This design was run with a modified .lib file in place of the original IHP SG13G2 PDK's. Gate delays, capacitances and power were changed (see the excerpt below), so these are not the results of the original IHP SG13G2. The PDK's .lef, .gds and wire RC files are unchanged.

==> src/rtl/mac_pkg.sv <==
// Shared definitions for the MAC sequencer and its combinational MAC datapath.
package mac_pkg;

  // Default operand, accumulator and lane-count sizes.
  localparam int MAC_A_WIDTH   = 8;
  localparam int MAC_B_WIDTH   = 8;
  localparam int MAC_SUM_WIDTH = 22;
  localparam int MAC_LANES     = 5;

  // Width of the lane select, the lane index and the length field.
  localparam int SEL_WIDTH = 3;

  // Sequencer states.
  typedef enum logic [1:0] {
    IDLE = 2'd0,
    RUN  = 2'd1,
    HOLD = 2'd2
  } state_t;

endpackage

==> src/rtl/mac_seq_ctrl.sv <==
// Sequencer that steps the shared MAC through lanes 0..len-1 and returns the sum on valid/ready.
module mac_seq_ctrl
  import mac_pkg::*;
#(
  parameter int A_width   = MAC_A_WIDTH,
  parameter int B_width   = MAC_B_WIDTH,
  parameter int SUM_width = MAC_SUM_WIDTH,
  parameter int LANES     = MAC_LANES
) (
  input  logic                     clk,
  input  logic                     rst,
  input  logic                     start,
  input  logic [SEL_WIDTH-1:0]     len,
  input  logic [A_width*LANES-1:0] inst_A,
  input  logic [B_width-1:0]       inst_B,
  input  logic [SUM_width-1:0]     inst_C,
  input  logic                     inst_TC,
  output logic                     busy,
  output logic [SEL_WIDTH-1:0]     mac_select,
  output logic [A_width*LANES-1:0] mac_A,
  output logic [B_width-1:0]       mac_B,
  output logic [SUM_width-1:0]     mac_C,
  output logic                     mac_TC,
  input  logic [SUM_width-1:0]     mac_sum,
  output logic [SUM_width-1:0]     SUM_out,
  output logic                     out_valid,
  input  logic                     out_ready
);

  localparam logic [SEL_WIDTH-1:0] MAX_LEN = SEL_WIDTH'(LANES);

  state_t               state;
  logic [SUM_width-1:0] acc;
  logic [SEL_WIDTH-1:0] idx;
  logic [SEL_WIDTH-1:0] cnt;

  // The MAC sees the lane index and running accumulator straight from their registers.
  assign mac_select = idx;
  assign mac_C      = acc;

  // Command FSM: latch on accept, walk the lanes feeding each partial sum back, then hold the result.
  always_ff @(posedge clk or posedge rst) begin
    if (rst) begin
      state     <= IDLE;
      acc       <= '0;
      idx       <= '0;
      cnt       <= '0;
      busy      <= 1'b0;
      out_valid <= 1'b0;
      SUM_out   <= '0;
      mac_A     <= '0;
      mac_B     <= '0;
      mac_TC    <= 1'b0;
    end else begin
      case (state)
        IDLE: begin
          if (start) begin
            mac_A  <= inst_A;
            mac_B  <= inst_B;
            mac_TC <= inst_TC;
            acc    <= inst_C;
            idx    <= '0;
            busy   <= 1'b1;
            if (len == '0) begin
              cnt       <= '0;
              SUM_out   <= inst_C;
              out_valid <= 1'b1;
              state     <= HOLD;
            end else begin
              cnt   <= (len > MAX_LEN) ? MAX_LEN : len;
              state <= RUN;
            end
          end
        end
        RUN: begin
          acc <= mac_sum;
          if (idx == cnt - SEL_WIDTH'(1)) begin
            idx       <= '0;
            SUM_out   <= mac_sum;
            out_valid <= 1'b1;
            state     <= HOLD;
          end else begin
            idx <= idx + SEL_WIDTH'(1);
          end
        end
        HOLD: begin
          if (out_ready) begin
            out_valid <= 1'b0;
            busy      <= 1'b0;
            state     <= IDLE;
          end
        end
        default: begin
          state <= IDLE;
        end
      endcase
    end
  end

endmodule

==> config.mk <==
export PLATFORM = ihp-sg13g2
export DESIGN_NAME = mac_seq_ctrl
export DESIGN_NICKNAME = d
export VERILOG_FILES = /design/src/rtl/mac_pkg.sv /design/src/rtl/mac_seq_ctrl.sv
export SDC_FILE = /design/constraint.sdc
export NUM_CORES = 1
export LEC_CHECK = 0
export BUFFER_PORTS_ARGS = -buffer_cell sg13g2_buf_4
export CAP_MARGIN = 20
export CORE_UTILIZATION = 40
export DETAILED_ROUTE_END_ITERATION = 6
export LIB_FILES = /design/modified/sg13g2_stdcell_typ_1p20V_25C.lib
export PLACE_DENSITY = 0.68
export SKIP_LAST_GASP = 1
export SLEW_MARGIN = 20
export SYNTH_ARGS = -nofsm -noshare
export SYNTH_HDL_FRONTEND = slang
export SYNTH_SLANG_ARGS = --single-unit
export TNS_END_PERCENT = 5
==> constraint.sdc <==
create_clock -name clk -period 4.9 [get_ports clk]
set_input_delay 0.245 -clock clk [delete_from_list [all_inputs] [get_ports clk]]
set_output_delay 0.245 -clock clk [all_outputs]
set_load 0.01 [all_outputs]
==> ihp-sg13g2_excerpts/config.mk <==
# From ihp-sg13g2/config.mk (excerpt)
# A value set with ?= is a default, which the design's own settings replace.
export DONT_USE_CELLS += \
sg13g2_lgcp_1 \
sg13g2_sighold \
sg13g2_slgcp_1 \
sg13g2_dfrbp_2
export MIN_ROUTING_LAYER    ?= Metal2
export MAX_ROUTING_LAYER    ?= Metal5
==> ihp-sg13g2_excerpts/tech.lef <==
# From ihp-sg13g2/lef/sg13g2_tech.lef (excerpt)
LAYER Metal1
  TYPE ROUTING ;
  DIRECTION HORIZONTAL ;
  PITCH 0.42 ;
  WIDTH 0.16 ;
END Metal1
LAYER Metal2
  TYPE ROUTING ;
  DIRECTION VERTICAL ;
  PITCH 0.48 ;
  WIDTH 0.20 ;
END Metal2
LAYER Metal3
  TYPE ROUTING ;
  DIRECTION HORIZONTAL ;
  PITCH 0.42 ;
  WIDTH 0.20 ;
END Metal3
LAYER Metal4
  TYPE ROUTING ;
  DIRECTION VERTICAL ;
  PITCH 0.48 ;
  WIDTH 0.20 ;
END Metal4
LAYER Metal5
  TYPE ROUTING ;
  DIRECTION HORIZONTAL ;
  PITCH 0.42 ;
  WIDTH 0.20 ;
END Metal5
# From ihp-sg13g2/lef/sg13g2_stdcell.lef (excerpt)
SITE CoreSite
  CLASS CORE ;
  SIZE 0.48 BY 3.78 ;
END CoreSite
==> ihp-sg13g2_excerpts/setRC.tcl <==
# From ihp-sg13g2/setRC.tcl (excerpt)
# kohm/um and pF/um, for estimates until the routed wires are extracted.
set_layer_rc -layer Metal2 -resistance 2.53519E-03 -capacitance 1.69121E-04
set_layer_rc -layer Metal3 -resistance 1.54329E-03 -capacitance 1.82832E-04
set_layer_rc -layer Metal4 -resistance 6.31424E-04 -capacitance 1.66454E-04
set_layer_rc -layer Metal5 -resistance 6.84051E-04 -capacitance 8.57431E-05
set_wire_rc -signal -resistance 2.07259E-03 -capacitance 1.73072E-04
set_wire_rc -clock -resistance 2.48603E-03 -capacitance 1.44812E-04
==> ihp-sg13g2_excerpts/modified/cells.lib <==
/* modified .lib: these are not the original PDK's values */
/* Excerpt of the modified library that the flow read. It holds, for a selection of cell families,
   the type with the most total area after synthesis of run 1. Some cells of the worst setup path
   after layout of run 1 are included. Delay tables are given for some arcs of that path, cut to the
   rows and columns near its slews and loads. Of an arc's conditions, only those that set its delay
   on the path are kept. Further tables are examples, with their first few index points only.
   Everything else is left out. */
/* /design/modified/sg13g2_stdcell_typ_1p20V_25C.lib (modified) */
library (sg13g2_stdcell_typ_1p20V_25C) {
  delay_model : table_lookup;
  capacitive_load_unit (1,pf);
  leakage_power_unit : "1pW";
  time_unit : "1ns";
  voltage_unit : "1V";
  input_threshold_pct_fall : 50;
  input_threshold_pct_rise : 50;
  nom_voltage : 1.2;
  output_threshold_pct_fall : 50;
  output_threshold_pct_rise : 50;
  slew_lower_threshold_pct_fall : 20;
  slew_lower_threshold_pct_rise : 20;
  slew_upper_threshold_pct_fall : 80;
  slew_upper_threshold_pct_rise : 80;
  power_lut_template (POWER_7x7ds1) {
    variable_1 : input_transition_time;
    variable_2 : total_output_net_capacitance;
  }
  lu_table_template (TIMING_DELAY_7x7ds1) {
    variable_1 : input_net_transition;
    variable_2 : total_output_net_capacitance;
  }
  power_lut_template (passive_POWER_7x1ds1) {
    variable_1 : input_transition_time;
  }
  cell (sg13g2_a21oi_2) {
    area : 14.5152;
    pin (Y) {
      direction : "output";
      function : "!((A1*A2)+B1)";
      max_capacitance : 0.6;
      timing () {
        related_pin : "B1";
        timing_sense : negative_unate;
        timing_type : combinational;
        when : "(A1 * !A2)";
        cell_fall (TIMING_DELAY_7x7ds1) {
          index_1 ("0.174, 0.3294, 0.6408");
          index_2 ("0.001, 0.0468, 0.078");
          values ( \
            "0.0428228, 0.132769, 0.170819", \
            "0.0535624, 0.177008, 0.225804", \
            "0.0679237, 0.241995, 0.308679" \
          );
        }
      }
    }
    pin (A1) {
      direction : "input";
      capacitance : 0.00476669;
      rise_capacitance : 0.00472165;
      fall_capacitance : 0.00481173;
    }
    pin (A2) {
      direction : "input";
      capacitance : 0.00498583;
      rise_capacitance : 0.00506052;
      fall_capacitance : 0.00491114;
    }
    pin (B1) {
      direction : "input";
      capacitance : 0.00462489;
      rise_capacitance : 0.00474095;
      fall_capacitance : 0.00450882;
    }
  }
  cell (sg13g2_a221oi_1) {
    area : 14.5152;
    cell_leakage_power : 108.921;
    pin (Y) {
      direction : "output";
      function : "!((A1*A2)+(B1*B2)+C1)";
      max_capacitance : 0.3;
      timing () {
        related_pin : "B1";
        timing_sense : negative_unate;
        timing_type : combinational;
        when : "(A1 * !A2 * B2 * !C1)";
        cell_rise (TIMING_DELAY_7x7ds1) {
          index_1 ("0.0186, 0.0966");
          index_2 ("0.001, 0.0234");
          values ( \
            "0.0820746, 0.25476", \
            "0.10501, 0.280317" \
          );
        }
        cell_fall (TIMING_DELAY_7x7ds1) {
          index_1 ("0.0186, 0.0966");
          index_2 ("0.001, 0.0234, 0.039");
          values ( \
            "0.0393009, 0.120867, 0.17628", \
            "0.0664223, 0.157266, 0.21306" \
          );
        }
      }
      internal_power () {
        related_pin : "C1";
        rise_power (POWER_7x7ds1) {
          index_1 ("0.0186, 0.0966, 0.174");
          index_2 ("0.001, 0.0234, 0.039");
          values ( \
            "0.00417348, 0.0045234, 0.00452456", \
            "0.00401302, 0.00425577, 0.0042945", \
            "0.00416375, 0.00426131, 0.00422786" \
          );
        }
      }
    }
    pin (A1) {
      direction : "input";
      capacitance : 0.00243257;
      rise_capacitance : 0.00241182;
      fall_capacitance : 0.00245332;
    }
    pin (A2) {
      direction : "input";
      capacitance : 0.00246203;
      rise_capacitance : 0.00250162;
      fall_capacitance : 0.00242244;
    }
    pin (B1) {
      direction : "input";
      capacitance : 0.00239811;
      rise_capacitance : 0.00239129;
      fall_capacitance : 0.00240494;
    }
    pin (B2) {
      direction : "input";
      capacitance : 0.00247688;
      rise_capacitance : 0.0025299;
      fall_capacitance : 0.00242387;
    }
    pin (C1) {
      direction : "input";
      capacitance : 0.00234184;
      rise_capacitance : 0.00240536;
      fall_capacitance : 0.00227831;
    }
  }
  cell (sg13g2_and2_1) {
    area : 9.072;
    cell_leakage_power : 94.9509;
    pin (X) {
      direction : "output";
      function : "(A*B)";
      max_capacitance : 0.3;
      timing () {
        related_pin : "A";
        timing_sense : positive_unate;
        timing_type : combinational;
        cell_rise (TIMING_DELAY_7x7ds1) {
          index_1 ("0.0186, 0.0966, 0.174");
          index_2 ("0.001, 0.0234");
          values ( \
            "0.0483972, 0.0986099", \
            "0.0718957, 0.122819", \
            "0.087316, 0.138842" \
          );
        }
      }
    }
    pin (A) {
      direction : "input";
      capacitance : 0.00226288;
      rise_capacitance : 0.00226449;
      fall_capacitance : 0.00226126;
    }
    pin (B) {
      direction : "input";
      capacitance : 0.00225715;
      rise_capacitance : 0.00230465;
      fall_capacitance : 0.00220964;
    }
  }
  cell (sg13g2_buf_1) {
    area : 7.2576;
    cell_leakage_power : 56.2617;
    pin (X) {
      direction : "output";
      function : "A";
      max_capacitance : 0.3;
      timing () {
        related_pin : "A";
        timing_sense : positive_unate;
        timing_type : combinational;
        cell_fall (TIMING_DELAY_7x7ds1) {
          index_1 ("0.0186, 0.0966, 0.174");
          index_2 ("0.0234, 0.039, 0.0648");
          values ( \
            "0.0690502, 0.0913754, 0.128108", \
            "0.090967, 0.113334, 0.150096", \
            "0.104617, 0.127054, 0.163914" \
          );
        }
      }
    }
    pin (A) {
      direction : "input";
      capacitance : 0.00183335;
      rise_capacitance : 0.00185711;
      fall_capacitance : 0.00180958;
    }
  }
  cell (sg13g2_dfrbpq_1) {
    area : 48.9888;
    cell_leakage_power : 520.726;
    pin (Q) {
      direction : "output";
      function : "IQ";
      max_capacitance : 0.3;
      timing () {
        related_pin : "CLK";
        timing_sense : non_unate;
        timing_type : rising_edge;
        cell_rise (TIMING_DELAY_7x7ds1) {
          index_1 ("0.0186, 0.0966, 0.174");
          index_2 ("0.0234, 0.039, 0.0648");
          values ( \
            "0.214909, 0.256926, 0.32664", \
            "0.251911, 0.29404, 0.363407", \
            "0.276693, 0.318811, 0.388167" \
          );
        }
      }
    }
    pin (CLK) {
      direction : "input";
      capacitance : 0.00240962;
      rise_capacitance : 0.00258333;
      fall_capacitance : 0.00220696;
      internal_power () {
        rise_power (passive_POWER_7x1ds1) {
          index_1 ("0.0186, 0.0966");
          values ( \
            "0.00916884, 0.00884821" \
          );
        }
      }
    }
    pin (D) {
      direction : "input";
      capacitance : 0.00123507;
      rise_capacitance : 0.00122629;
      fall_capacitance : 0.00124386;
    }
    pin (RESET_B) {
      direction : "input";
      capacitance : 0.00442539;
      rise_capacitance : 0.00443403;
      fall_capacitance : 0.00441819;
    }
    ff (IQ,IQN) {
      clear : "RESET_B'";
      clocked_on : "CLK";
      next_state : "D";
    }
  }
  cell (sg13g2_inv_1) {
    area : 5.4432;
    cell_leakage_power : 37.8019;
    pin (Y) {
      direction : "output";
      function : "!(A)";
      max_capacitance : 0.3;
      timing () {
        related_pin : "A";
        timing_sense : negative_unate;
        timing_type : combinational;
        cell_rise (TIMING_DELAY_7x7ds1) {
          index_1 ("0.0186, 0.0966");
          index_2 ("0.001, 0.0234, 0.039");
          values ( \
            "0.0199478, 0.08235, 0.124293", \
            "0.0386384, 0.123558, 0.167172" \
          );
        }
      }
    }
    pin (A) {
      direction : "input";
      capacitance : 0.00321154;
      rise_capacitance : 0.0032695;
      fall_capacitance : 0.0031536;
    }
  }
  cell (sg13g2_mux2_1) {
    area : 18.144;
    cell_leakage_power : 209.388;
    pin (X) {
      direction : "output";
      function : "(!S*A0)+(S*A1)";
      max_capacitance : 0.3;
      timing () {
        related_pin : "A0";
        timing_sense : positive_unate;
        timing_type : combinational;
        cell_rise (TIMING_DELAY_7x7ds1) {
          index_1 ("0.0186, 0.0966");
          index_2 ("0.001, 0.0234, 0.039");
          values ( \
            "0.0583219, 0.110455, 0.143224", \
            "0.0845385, 0.136917, 0.169757" \
          );
        }
      }
      internal_power () {
        related_pin : "S";
        rise_power (POWER_7x7ds1) {
          index_1 ("0.0186, 0.0966, 0.174");
          index_2 ("0.001, 0.0234, 0.039");
          values ( \
            "0.00771525, 0.00803876, 0.00806214", \
            "0.00763762, 0.00794472, 0.00799436", \
            "0.0076111, 0.00785802, 0.00791038" \
          );
        }
      }
    }
    pin (A0) {
      direction : "input";
      capacitance : 0.00258591;
      rise_capacitance : 0.0026254;
      fall_capacitance : 0.00254641;
    }
    pin (A1) {
      direction : "input";
      capacitance : 0.00268269;
      rise_capacitance : 0.00272202;
      fall_capacitance : 0.00264336;
    }
    pin (S) {
      direction : "input";
      capacitance : 0.00469679;
      rise_capacitance : 0.00473983;
      fall_capacitance : 0.00465375;
    }
  }
  cell (sg13g2_nand2_1) {
    area : 7.2576;
    cell_leakage_power : 51.9972;
    pin (Y) {
      direction : "output";
      function : "!(A*B)";
      max_capacitance : 0.3;
      timing () {
        related_pin : "A";
        timing_sense : negative_unate;
        timing_type : combinational;
        cell_rise (TIMING_DELAY_7x7ds1) {
          index_1 ("0.0186, 0.0966");
          index_2 ("0.001, 0.0234");
          values ( \
            "0.0184016, 0.0703568", \
            "0.0354015, 0.104906" \
          );
        }
      }
    }
    pin (A) {
      direction : "input";
      capacitance : 0.00323224;
      rise_capacitance : 0.00327896;
      fall_capacitance : 0.00318553;
    }
    pin (B) {
      direction : "input";
      capacitance : 0.00333549;
      rise_capacitance : 0.00346755;
      fall_capacitance : 0.00320342;
    }
  }
  cell (sg13g2_nor2_1) {
    area : 7.2576;
    cell_leakage_power : 51.4126;
    pin (Y) {
      direction : "output";
      function : "!(A+B)";
      max_capacitance : 0.3;
    }
    pin (A) {
      direction : "input";
      capacitance : 0.00307109;
      rise_capacitance : 0.0030423;
      fall_capacitance : 0.00309987;
    }
    pin (B) {
      direction : "input";
      capacitance : 0.00294825;
      rise_capacitance : 0.0030227;
      fall_capacitance : 0.00287379;
    }
  }
  cell (sg13g2_nor2b_1) {
    area : 9.072;
    pin (Y) {
      direction : "output";
      function : "!(A+!B_N)";
      max_capacitance : 0.3;
      timing () {
        related_pin : "B_N";
        timing_sense : positive_unate;
        timing_type : combinational;
        cell_rise (TIMING_DELAY_7x7ds1) {
          index_1 ("0.0186, 0.0966, 0.174");
          index_2 ("0.001, 0.0234, 0.039");
          values ( \
            "0.0726095, 0.205231, 0.295924", \
            "0.106483, 0.239355, 0.330327", \
            "0.128259, 0.261313, 0.352252" \
          );
        }
      }
    }
    pin (A) {
      direction : "input";
      capacitance : 0.00295271;
      rise_capacitance : 0.00302735;
      fall_capacitance : 0.00287808;
    }
    pin (B_N) {
      direction : "input";
      capacitance : 0.00228859;
      rise_capacitance : 0.00231909;
      fall_capacitance : 0.0022581;
    }
  }
  cell (sg13g2_nor3_2) {
    area : 16.3296;
    pin (Y) {
      direction : "output";
      function : "!(A+B+C)";
      max_capacitance : 0.6;
      timing () {
        related_pin : "C";
        timing_sense : negative_unate;
        timing_type : combinational;
        cell_rise (TIMING_DELAY_7x7ds1) {
          index_1 ("0.0186, 0.0966");
          index_2 ("0.001, 0.0468");
          values ( \
            "0.0467609, 0.256061", \
            "0.0702227, 0.285667" \
          );
        }
      }
    }
    pin (A) {
      direction : "input";
      capacitance : 0.00581729;
      rise_capacitance : 0.00575085;
      fall_capacitance : 0.00588372;
    }
    pin (B) {
      direction : "input";
      capacitance : 0.00580932;
      rise_capacitance : 0.00580765;
      fall_capacitance : 0.00581097;
    }
    pin (C) {
      direction : "input";
      capacitance : 0.00562757;
      rise_capacitance : 0.00580058;
      fall_capacitance : 0.00545455;
    }
  }
  cell (sg13g2_o21ai_1) {
    area : 9.072;
    cell_leakage_power : 79.7832;
    pin (Y) {
      direction : "output";
      function : "!((A1+A2)*B1)";
      max_capacitance : 0.3;
      timing () {
        related_pin : "A1";
        timing_sense : negative_unate;
        timing_type : combinational;
        cell_rise (TIMING_DELAY_7x7ds1) {
          index_1 ("0.0186, 0.0966");
          index_2 ("0.001, 0.0234");
          values ( \
            "0.0494627, 0.165484", \
            "0.0705577, 0.189464" \
          );
        }
      }
    }
    pin (A1) {
      direction : "input";
      capacitance : 0.00407958;
      rise_capacitance : 0.00419166;
      fall_capacitance : 0.00396749;
    }
    pin (A2) {
      direction : "input";
      capacitance : 0.00404213;
      rise_capacitance : 0.00426832;
      fall_capacitance : 0.00381593;
    }
    pin (B1) {
      direction : "input";
      capacitance : 0.00388365;
      rise_capacitance : 0.00399254;
      fall_capacitance : 0.00377476;
    }
  }
  cell (sg13g2_or2_1) {
    area : 9.072;
    cell_leakage_power : 80.4265;
    pin (X) {
      direction : "output";
      function : "(A+B)";
      max_capacitance : 0.3;
      timing () {
        related_pin : "A";
        timing_sense : positive_unate;
        timing_type : combinational;
        cell_rise (TIMING_DELAY_7x7ds1) {
          index_1 ("0.0186, 0.0966");
          index_2 ("0.001, 0.0234");
          values ( \
            "0.037202, 0.0807451", \
            "0.0617301, 0.105618" \
          );
        }
      }
    }
    pin (A) {
      direction : "input";
      capacitance : 0.00227125;
      rise_capacitance : 0.00226256;
      fall_capacitance : 0.00227993;
    }
    pin (B) {
      direction : "input";
      capacitance : 0.00211335;
      rise_capacitance : 0.00216104;
      fall_capacitance : 0.00206565;
    }
  }
  cell (sg13g2_xnor2_1) {
    area : 14.5152;
    cell_leakage_power : 171.395;
    pin (Y) {
      direction : "output";
      function : "!(A^B)";
      max_capacitance : 0.3;
      timing () {
        related_pin : "A";
        timing_sense : non_unate;
        timing_type : combinational;
        cell_rise (TIMING_DELAY_7x7ds1) {
          index_1 ("0.0186, 0.0966, 0.174");
          index_2 ("0.001, 0.0234, 0.039");
          values ( \
            "0.0402531, 0.137947, 0.204497", \
            "0.060634, 0.161751, 0.22857", \
            "0.0732949, 0.182312, 0.249708" \
          );
        }
      }
    }
    pin (A) {
      direction : "input";
      capacitance : 0.00567801;
      rise_capacitance : 0.00571153;
      fall_capacitance : 0.00564449;
    }
    pin (B) {
      direction : "input";
      capacitance : 0.00513919;
      rise_capacitance : 0.00516071;
      fall_capacitance : 0.00511768;
    }
  }
}
(results with the modified .lib)
# Cells and area after synthesis of run 1, for the excerpt's cell types
# cell_type count area_um2
set synth_cell_usage {}
lappend synth_cell_usage {dfrbpq_1 103 5045.8}
lappend synth_cell_usage {mux2_1 51 925.3}
lappend synth_cell_usage {a221oi_1 24 348.4}
lappend synth_cell_usage {nor2_1 46 333.8}
lappend synth_cell_usage {o21ai_1 29 263.1}
lappend synth_cell_usage {inv_1 48 261.3}
lappend synth_cell_usage {nand2_1 30 217.7}
lappend synth_cell_usage {buf_1 14 101.6}
lappend synth_cell_usage {xnor2_1 3 43.5}
lappend synth_cell_usage {nor2b_1 4 36.3}
lappend synth_cell_usage {nor3_2 2 32.7}
lappend synth_cell_usage {and2_1 2 18.1}
lappend synth_cell_usage {a21oi_2 1 14.5}
lappend synth_cell_usage {or2_1 1 9.1}
lappend synth_cell_usage {{types not in the excerpt (12)} 46 444.5}
lappend synth_cell_usage {{all cells} 404 8095.9}

# Cell delays on the worst setup path of the routed design of run 1
# With extracted wires. A load is pins plus wire; the timer also models wire resistance, so a delay can differ from the table's value at that load.
dict set report layout_path_start {
  path_kind {register to register}
  launch_clk_at_ns 0.1576
}
# cell_type pins edge_in_out wire_delay_in_ns input_slew_ns output_load_pF arc_delay_ns
set layout_path_arcs {}
lappend layout_path_arcs {dfrbpq_1 CLK->Q rise->rise 0.0000 0.0156 0.0255 0.2191}
lappend layout_path_arcs {nor2b_1 B_N->Y rise->rise 0.0001 0.1060 0.0037 0.1251}
lappend layout_path_arcs {a221oi_1 B1->Y rise->fall 0.0000 0.0614 0.0112 0.0936}
lappend layout_path_arcs {nor3_2 C->Y fall->rise 0.0001 0.0949 0.0457 0.2793}
lappend layout_path_arcs {a21oi_2 B1->Y rise->fall 0.0002 0.3156 0.0419 0.1593}
lappend layout_path_arcs {buf_1 A->X fall->fall 0.0008 0.1358 0.0320 0.1097}
lappend layout_path_arcs {buf_1 A->X fall->fall 0.0008 0.0675 0.0399 0.1058}
lappend layout_path_arcs {a221oi_1 B1->Y fall->rise 0.0010 0.0824 0.0031 0.1172}
dict set report layout_path_end {
  arrival_ns 1.3697
  required_time_ns 4.9255
  setup_slack_ns 3.5558
}

(results with the modified .lib)
==> results of run 1 <==
[critical path, cell delays in order, from the launching register on]
cell and delay, ns:
dfrbpq_1 0.22, nor2b_1 0.13, a221oi_1 0.09, nor3_2 0.28
a21oi_2 0.16, buf_1 0.11, buf_1 0.11, a221oi_1 0.12
[final cells by class]
type,count,area share (%)
clock buffer,26,6.964
timing repair buffer,244,26.82
multi-input combinational,229,21.68
inverter,49,2.250
sequential,103,42.28
[stage by stage]
| stage | std cells | power (mW) |
|---|---|---|
| CTS | 651 | 3.408 |
| global placement | 625 | 2.648 |
| global route | 651 | 3.545 |
| floorplan | 404 | 2.033 |
| finish | 651 | 3.373 |
| detailed placement | 625 | 2.670 |
[power by group]
group          total, mW  internal (mW)  switching (mW)
logic               1.09          0.628           0.464
registers           1.56           1.40           0.154
clock network      0.723          0.509           0.213
[layout by cell type, fill, tap and decap left out, drive strengths merged, types with 5 or more instances in the layout]
cell,netlist,final
nand2,31,31
o21ai,29,29
nor2b,5,5
dfrbpq,103,103
a21oi,28,28
mux2,51,51
nor2,46,46
a221oi,24,24
buf,23,270
inv,49,49
[final timing paths]
kind	start	cells past startpoint	endpoint
setup / recovery	mac_select[0]$_DFFE_PP0P_	7	SUM_out[14]$_DFFE_PP0P_
hold / removal	inst_A[24]	2	mac_A[24]$_DFFE_PP0P_
setup reg to reg	mac_select[0]$_DFFE_PP0P_	7	SUM_out[14]$_DFFE_PP0P_
hold reg to reg	mac_C[14]$_DFFE_PP0P_	2	mac_C[14]$_DFFE_PP0P_
max in group asynchronous	rst	7	mac_C[2]$_DFFE_PP0P_
min in group asynchronous	rst	2	SUM_out[15]$_DFFE_PP0P_
[cells by family after synthesis]
kind of cell	count (synthesis)	share of synthesized area [%]
AOI/OAI and AO/OA	82	10.91
DFF	103	62.33
muxes	51	11.43
buffers and inverters	72	5.715
and+or+nand+nor	92	8.897
xor gates and xnor gates	4	0.7172
[sequential cells by signal, indices dropped and copies added (netlist names)]
signal	cells
state	2
mac_B	8
out_valid	1
mac_C	22
busy	1
cnt	3
mac_TC	1
SUM_out	22
mac_select	3
mac_A	40
[layer usage]
layer	share of wire, %	track usage, %	vias to the layer above
Metal3	42	11.93	20
Metal5	0	0	-
Metal2	57	20.86	1640
Metal1	-	-	1930
Metal4	0.65	0	0
==> qor.csv, run 1 <==
stage,metric,value,unit
clock_network,CTS Hold Bufs,0,
pwr,leakage power,533.7,nW
place,PortBufs,197,
place,placed inst area,11100,um^2
place,DP Wirelength,15440,um
place,Post-Place Worst Slack,3.543,ns
logic_synthesis,Mapped Avg Cell Area,20.04,um^2
timing,Slew @ Worst Pin,0.3155,ns
timing,highest clock rate,0.7439,GHz
clock_network,post-CTS sizing,0,
timing,max-fanout violation count,1,
logic_synthesis,largest cells by area after synthesis,"dfrbpq_1 62%, mux2_1 11%, a221oi_1 4.3%",
place,gpl congestion,0.5618,
routing,Metal4 routed WL,120,um
die,Die X,177.3,um
clock_network,H-tree levels,4,
timing,max-slew violations,0,
timing,"Setup violations, final",0,
status,failing checks,max-fanout violations,
flow_run,reported max-cap violation count,0,
global_routing,GRT Util Overall,7.954,%
logic_synthesis,"count leader, synth",dfrbpq_1,
critical_path,Worst EP required,4.93,ns
critical_path,r2r setup slk,3.56,ns
routing,routed length per instance,28.34,um
layout,fraction of layout cells with a size suffix above 1,35.18,%
layout,fin nets,744,
clock_network,CTS tree,done,
routing,DRT Metal2 WL,10610,um
die,DIE AREA,31420,um^2
layout,"Core Util, Final",60.26,%
critical_path,startpoint type of the worst setup path,flop,
layout,number of fill cells,975,
logic_synthesis,synthesized cell area,8096,um^2
timing,hold_ws,0.2264,ns
layout,Post-Layout Inst Area,11930,um^2
clock_network,root cell of the clock tree,buf_8,
global_routing,number of global-route vias before repair,4052,
timing,Final Hold Fails,0,
routing,post-DR vias/cell,5.515,
routing,routed wire length,18450,um
die,core area,19800,um^2
logic_synthesis,Yosys top cell by area,dfrbpq_1,
timing,RSZ-0062 raised after global routing,no,
routing,DR pass1 iterations,4,
clock_network,"CTS clk-pin slew, worst paths",0.02,ns
critical_path,CP Class,reg2reg,
timing,Clock Skew,0.003278,ns
clock_network,maximum buffer depth of the clock tree,2,
pwr,worst vdd ir,2.681,mV
logic_synthesis,Main synth FF type,dfrbpq_1,
die,initial core utilization,40.88,%
layout,Multi-input gate area,2587,um^2
clock_network,Skew-Pair Late Insertion Delay,0.16,ns
logic_synthesis,synthesized flop and latch total,103,
global_routing,total gr overflow,0,
logic_synthesis,most frequent cells after synthesis,"103 x dfrbpq_1, 51 x mux2_1, 48 x inv_1",
routing,Metal3 wire length,7720,um
pwr,PwrDens,282.6,nW/um^2
routing,Starting DRT DRC Count,164,
status,outcome,"finished, violations left",
logic_synthesis,sequential area share after synthesis,62.33,%
routing,drt drc,0,
timing,worst rel slew slack,87.42,%
logic_synthesis,Cells after Synth,404,
critical_path,crit-path max FO,8,
layout,register area,5046,um^2
die,die height,177.3,um
timing,min cycle time layout,1.344,ns
critical_path,crit end category,flop,
logic_synthesis,Synth cell types,26,
die,IO Pins,198,
global_routing,largest net degree at the start of global routing,17,
timing,final period utilization,27.43,%
timing,final worst slack,3.556,ns
global_routing,global-route wire length before repair,28070,um
logic_synthesis,Yosys top cell area share,62.33,%
die,FP Rows,37,
layout,area grow syn2layout,47.40,%
clock_network,clk sinks,103,
layout,antenna diode count,0,
clock_network,setup bufs post-CTS,0,
logic_synthesis,Ys Warns,1,
logic_synthesis,Syn Nets,504,
clock_network,Inserted Clock Buffers,17,
routing,post-detailed-route count of antenna-violating nets,0,
global_routing,antenna violations before repair,0,
die,Tap Cells,0,
critical_path,Worst Path Arrival,1.37,ns
min_path,Hold Crit Class,in2reg,
timing,setup_tns,0,ns
routing,DR vias,3590,
(Power assumes the default switching activity.)
==> run 2, diff against run 1 <==
- PLACE_DENSITY: 0.68 -> 0.71
- clock period: 4.9 -> 1.2 ns (I/O delays scaled with it)
(results with the modified .lib)
==> run 2 against run 1 <==
  * The run still ends with max-fanout violations unresolved
  * Final cell count up 0.77%
  * Clock power rose to 4.1 times the previous value
  * Clock skew increased by 0.0066 ns
  * Combinational power grew to 4.1 times the previous value
  * Power rose to 4.1 times the previous value
  * Clock-buffer cell count did not move
  * Wire length grew 3.5%
==> qor.csv, run 2 (same netlist as run 1, synthesis figures left out) <==
stage,metric,value,unit
status,outcome,"finished, violations left",
status,failing checks,max-fanout violations,
clock_network,Inserted Clock Buffers,17,
timing,setup_tns,0,ns
timing,Clock Skew,0.009862,ns
layout,area grow syn2layout,48.01,%
layout,Largest register FFs,40,
layout,"commonest non-fill, non-tap cell in the layout",buf_4,
min_path,Hold Crit Class,in2reg,
clock_network,maximum buffer depth of the clock tree,2,
die,DIE AREA,31420,um^2
pwr,worst vdd ir,9.906,mV
clock_network,Skew-Pair Late Insertion Delay,0.16,ns
critical_path,CP Class,reg2reg,
routing,drt drc,0,
clock_network,CTS Hold Bufs,0,
timing,min cycle time layout,1.087,ns
clock_network,post-CTS sizing,0,
layout,register bank with the most flops,mac_A,
die,die height,177.3,um
timing,highest clock rate,0.9200,GHz
layout,fraction of layout cells with a size suffix above 1,35.21,%
timing,"Setup violations, final",0,
routing,DR pass1 iterations,6,
global_routing,global-route wire length before repair,29190,um
timing,max-fanout violation count,1,
critical_path,crit-path max FO,7,
layout,Post-Layout Inst Area,11980,um^2
clock_network,"CTS clk-pin slew, worst paths",0.02,ns
place,DP Wirelength,15980,um
routing,post-detailed-route count of antenna-violating nets,0,
pwr,PwrDens,1155,nW/um^2
timing,hold_ws,0.03683,ns
timing,max-slew violations,0,
global_routing,largest net degree at the start of global routing,17,
timing,Final Hold Fails,0,
routing,routed length per instance,29.09,um
routing,post-DR vias/cell,5.511,
critical_path,Worst Path Arrival,1.11,ns
clock_network,H-tree levels,4,
routing,DR vias,3615,
die,core area,19800,um^2
die,Die X,177.3,um
place,gpl congestion,0.5693,
critical_path,Worst EP required,1.22,ns
pwr,leakage power,533.4,nW
place,PortBufs,197,
global_routing,antenna violations before repair,0,
layout,"commonest non-fill, non-tap cells in the layout","197 x buf_4, 103 x dfrbpq_1, 51 x mux2_1",
flow_run,reported max-cap violation count,0,
critical_path,startpoint type of the worst setup path,flop,
critical_path,Worst path slowest cell,dfrbpq_1,
global_routing,total gr overflow,0,
layout,antenna diode count,0,
clock_network,root cell of the clock tree,buf_8,
critical_path,"Largest stage delay, worst path",0.22,ns
clock_network,clk sinks,103,
critical_path,crit end category,flop,
layout,fin nets,749,
die,Tap Cells,0,
timing,worst rel slew slack,90.78,%
critical_path,worst-path cell chain,"nor2b_1, a221oi_1, nor3_2, a21oi_2, buf_1, a221oi_1",
place,placed inst area,11140,um^2
timing,Slew @ Worst Pin,0.2312,ns
clock_network,setup bufs post-CTS,0,
routing,Starting DRT DRC Count,129,
global_routing,number of global-route vias before repair,4129,
routing,routed wire length,19090,um
timing,RSZ-0062 raised after global routing,no,
global_routing,GRT Util Overall,8.273,%
die,FP Rows,37,
clock_network,CTS tree,done,
critical_path,crit-path most repeated cell,a221oi_1,
timing,final period utilization,90.58,%
die,IO Pins,198,
die,initial core utilization,40.88,%
-- run 2: stage by stage --
step                utilization [%]  power [mW]  setup slack, ns  std cells
detailed placement            56.23       10.96           0.1120        629
global placement              56.23       10.83           0.1610        629
CTS                           60.42       14.01           0.1076        655
floorplan                         -       8.290           0.1849        404
finish                        60.50       13.83           0.1131        656
global route                  60.50       14.59         0.009139        656
-- run 2: worst max-delay path, delay by kind of cell, from the launching register on --
kind            cells  cell delay (ns)
compound gates      3             0.32
buf+inv             1             0.10
flops               1             0.22
simple gates        2             0.31
-- run 2: metal layers --
layer | vias to the layer above | global-route usage (%) | routed length [um]
Metal3 | 27 | 13.01 | 8410
Metal5 | - | 0 | 0
Metal2 | 1643 | 20.77 | 10420
Metal1 | 1945 | - | -
Metal4 | 0 | 0.1440 | 251
-- run 2: area by class of cell --
cell class	instances	area [um^2]
inverter	49	270.3
clock buffer	26	831.0
timing repair buffer	249	3248
multi-input combinational	229	2587
fill	971	7822
sequential	103	5046
-- run 2: worst paths after layout --
path	startpoint	to	slack, ns	depth (start not counted)
worst max-delay path	mac_select[0]$_DFFE_PP0P_	SUM_out[21]$_DFFE_PP0P_	0.11	6
worst max register to register	mac_select[0]$_DFFE_PP0P_	SUM_out[21]$_DFFE_PP0P_	0.11	6
worst min register to register	mac_C[18]$_DFFE_PP0P_	mac_C[18]$_DFFE_PP0P_	0.26	2
worst min-delay path	inst_A[16]	mac_A[16]$_DFFE_PP0P_	0.04	2
max in group asynchronous	rst	SUM_out[15]$_DFFE_PP0P_	0.73	5
min in group asynchronous	rst	mac_TC$_DFFE_PP0P_	0.12	2
-- run 2: where the power goes --
part | switching (mW) | total (mW) | internal [mW]
Combinational | 1.93 | 4.51 | 2.58
Sequential | 0.619 | 6.35 | 5.73
Clock | 0.894 | 2.97 | 2.08
Total | 3.44 | 13.8 | 10.4
==> run 3, diff against run 2 <==
- CORE_UTILIZATION: 40 -> 45
- PLACE_DENSITY: 0.71 -> 0.79
(results with the modified .lib)
==> run 3 against run 2 <==
  * Critical endpoint is now mac_A[23]$_DFFE_PP0P_
  * Maximum frequency down 0.16%
  * The flow still finishes with violations (max-fanout violations)
  * First-iteration DRC count increased by 15%
  * Register-to-register slack about the same
  * Worst setup slack worse by 0.0018 ns
  * Via count is 4.1% higher
  * Core utilization is 8.9 points higher
  * Global-route usage up 0.52 points
  * Largest power group unchanged
==> qor.csv, run 3 (same netlist as run 1, synthesis figures left out) <==
stage,metric,value,unit
pwr,Pint,9.496,mW
die,initial core utilization,45.86,%
routing,post-detailed-route count of antenna-violating nets,0,
critical_path,Setup crit start,state[0]$_DFFE_PP0P_,
global_routing,GRT Metal4 Usage,0,%
layout,antenna diode count,0,
critical_path,startpoint type of the worst setup path,flop,
critical_path,Worst Path Arrival,1.16,ns
clock_network,root cell of the clock tree,buf_4,
timing,Slew @ Worst Pin,0.3145,ns
layout,Largest register FFs,40,
critical_path,R2R Path Start,state[0]$_DFFE_PP0P_,
flow_run,reported max-cap violation count,0,
clock_network,H-tree levels,4,
layout,fraction of layout cells with a size suffix above 1,33.43,%
critical_path,crit-path most repeated cell,buf_1,
die,FP Rows,35,
pwr,sequential share of power,49.5,%
pwr,Switching Fraction,26.07,%
timing,max-slew violations,0,
die,DIE AREA,28610,um^2
layout,fin nets,787,
global_routing,antenna violations before repair,0,
critical_path,crit end category,flop,
critical_path,worst r2r path cells,5,
timing,setup_tns,0,ns
pwr,Net Sw Power,3.348,mW
timing,"Setup violations, final",0,
layout,register bank with the most flops,mac_A,
critical_path,cell family with the largest share of critical-path delay,buffers and inverters,
critical_path,"Largest stage delay, worst path",0.23,ns
global_routing,number of global-route vias before repair,3887,
global_routing,GR Util Metal2,23.47,%
critical_path,WP buf/inv,2,
critical_path,CP Class,reg2reg,
routing,routed length per instance,28.15,um
die,die height,169.1,um
timing,Final Hold Fails,0,
place,gpl congestion,0.5432,
timing,RSZ-0062 raised after global routing,no,
place,PortBufs,197,
critical_path,r2r setup slk,0.11,ns
status,outcome,"finished, violations left",
layout,"commonest non-fill, non-tap cells in the layout","198 x buf_4, 103 x dfrbpq_1, 51 x mux2_1",
global_routing,total gr overflow,0,
critical_path,Worst EP required,1.27,ns
pwr,power share of the combinational group,35.9,%
clock_network,clk sinks,103,
critical_path,CP endpoint,mac_A[23]$_DFFE_PP0P_,
global_routing,Metal3 usage,12.90,%
pwr,clock power share,14.6,%
timing,min cycle time layout,1.089,ns
layout,"commonest non-fill, non-tap cell in the layout",buf_4,
clock_network,post-CTS sizing,0,
status,failing checks,max-fanout violations,
timing,worst rel slew slack,87.46,%
clock_network,maximum buffer depth of the clock tree,2,
routing,routed wire length,19540,um
pwr,worst vdd ir,8.312,mV
clock_network,Skew-Pair Late Insertion Delay,0.19,ns
die,IO Pins,198,
clock_network,Inserted Clock Buffers,17,
global_routing,busiest grt layer,Metal2,
critical_path,r2r endpoint,mac_A[23]$_DFFE_PP0P_,
timing,hold_ws,0.01921,ns
routing,DR vias,3764,
timing,final period utilization,90.72,%
routing,DR pass1 iterations,4,
pwr,leakage power,389.6,nW
die,Die X,169.1,um
global_routing,largest net degree at the start of global routing,17,
clock_network,CTS tree,done,
critical_path,Worst path slowest cell,dfrbpq_1,
timing,max-fanout violation count,1,
die,Tap Cells,0,
clock_network,"CTS clk-pin slew, worst paths",0.02,ns
global_routing,global-route wire length before repair,27960,um
pwr,PwrDens,1049,nW/um^2
critical_path,worst-path cell chain,"nor2b_1, and2_1, buf_1, buf_1, mux2_1",
timing,highest clock rate,0.9185,GHz
min_path,Hold Crit Class,in2reg,
critical_path,crit-path max FO,8,
routing,drt drc,0,
place,DP Wirelength,15590,um
layout,area grow syn2layout,51.28,%
routing,Starting DRT DRC Count,148,
global_routing,GRT Util Overall,8.790,%
timing,Clock Skew,0.003458,ns
die,core area,17650,um^2
critical_path,critical path depth in cells,5,
routing,post-DR vias/cell,5.424,
-- run 3: timing repair --
action / 4_1_cts / 5_1_grt
endpoints found under the hold margin: 1 / 38
setup endpoints to repair: 0 / 4
setup buffers: 0 / 1
hold buffers: 1 / 38
-- run 3: final cells by class --
class                   count  area (um^2)
inverters                  49        270.3
fillers                   789         5407
multi-input cells         229         2587
repair buffers            287         3870
flip-flops and latches    103         5046
clock buffers              26        473.6
-- run 3: tightest hold or removal path, cell delays in order --
cell	delay (ns)
buf_4	0.04
nand2b_1	0.03
o21ai_1	0.04
-- run 3: power by group through the flow --
| stage | Combinational, mW | Sequential, mW | Clock [mW] |
|---|---|---|---|
| finish | 4.61 | 6.36 | 1.88 |
| CTS | 4.58 | 6.37 | 1.92 |
| global placement | 4.45 | 6.34 | 0 |
| floorplan | 1.77 | 6.52 | 0 |
| global route | 5.01 | 6.52 | 2.03 |
| detailed placement | 4.56 | 6.38 | 0 |
-- run 3: how the worst min path moves through the flow --
stage	start	to	slack (ns)	cells after the start
detailed placement	inst_A[26]	mac_A[26]$_DFFE_PP0P_	0.20	2
floorplan	len[1]	cnt[1]$_DFFE_PP0P_	0.15	2
CTS	inst_A[27]	mac_A[27]$_DFFE_PP0P_	0.002	2
global placement	inst_A[20]	mac_A[20]$_DFFE_PP0P_	0.20	2
finish	len[1]	cnt[1]$_DFFE_PP0P_	0.02	3
global route	inst_A[38]	mac_A[38]$_DFFE_PP0P_	-0.003	2
-- run 3: through the flow --
stage	instance area [um^2]	total power, mW	setup WS (ns)	cells	utilization, %
after CTS	11620	12.87	0.08365	655	65.82
after floorplan	8098	8.290	0.1849	404	-
after detailed placement	11130	10.94	0.1009	628	63.04
after global placement	11130	10.79	0.1618	628	63.04
after global routing	12250	13.56	0.01589	694	69.37
final	12250	12.84	0.1113	694	69.37
-- run 3: layer usage --
layer,up-vias,wire (um),share of wire (%)
Metal1,2017,-,-
Metal3,46,7828,40
Metal4,0,322,1.6
Metal5,-,0,0
Metal2,1701,11390,58
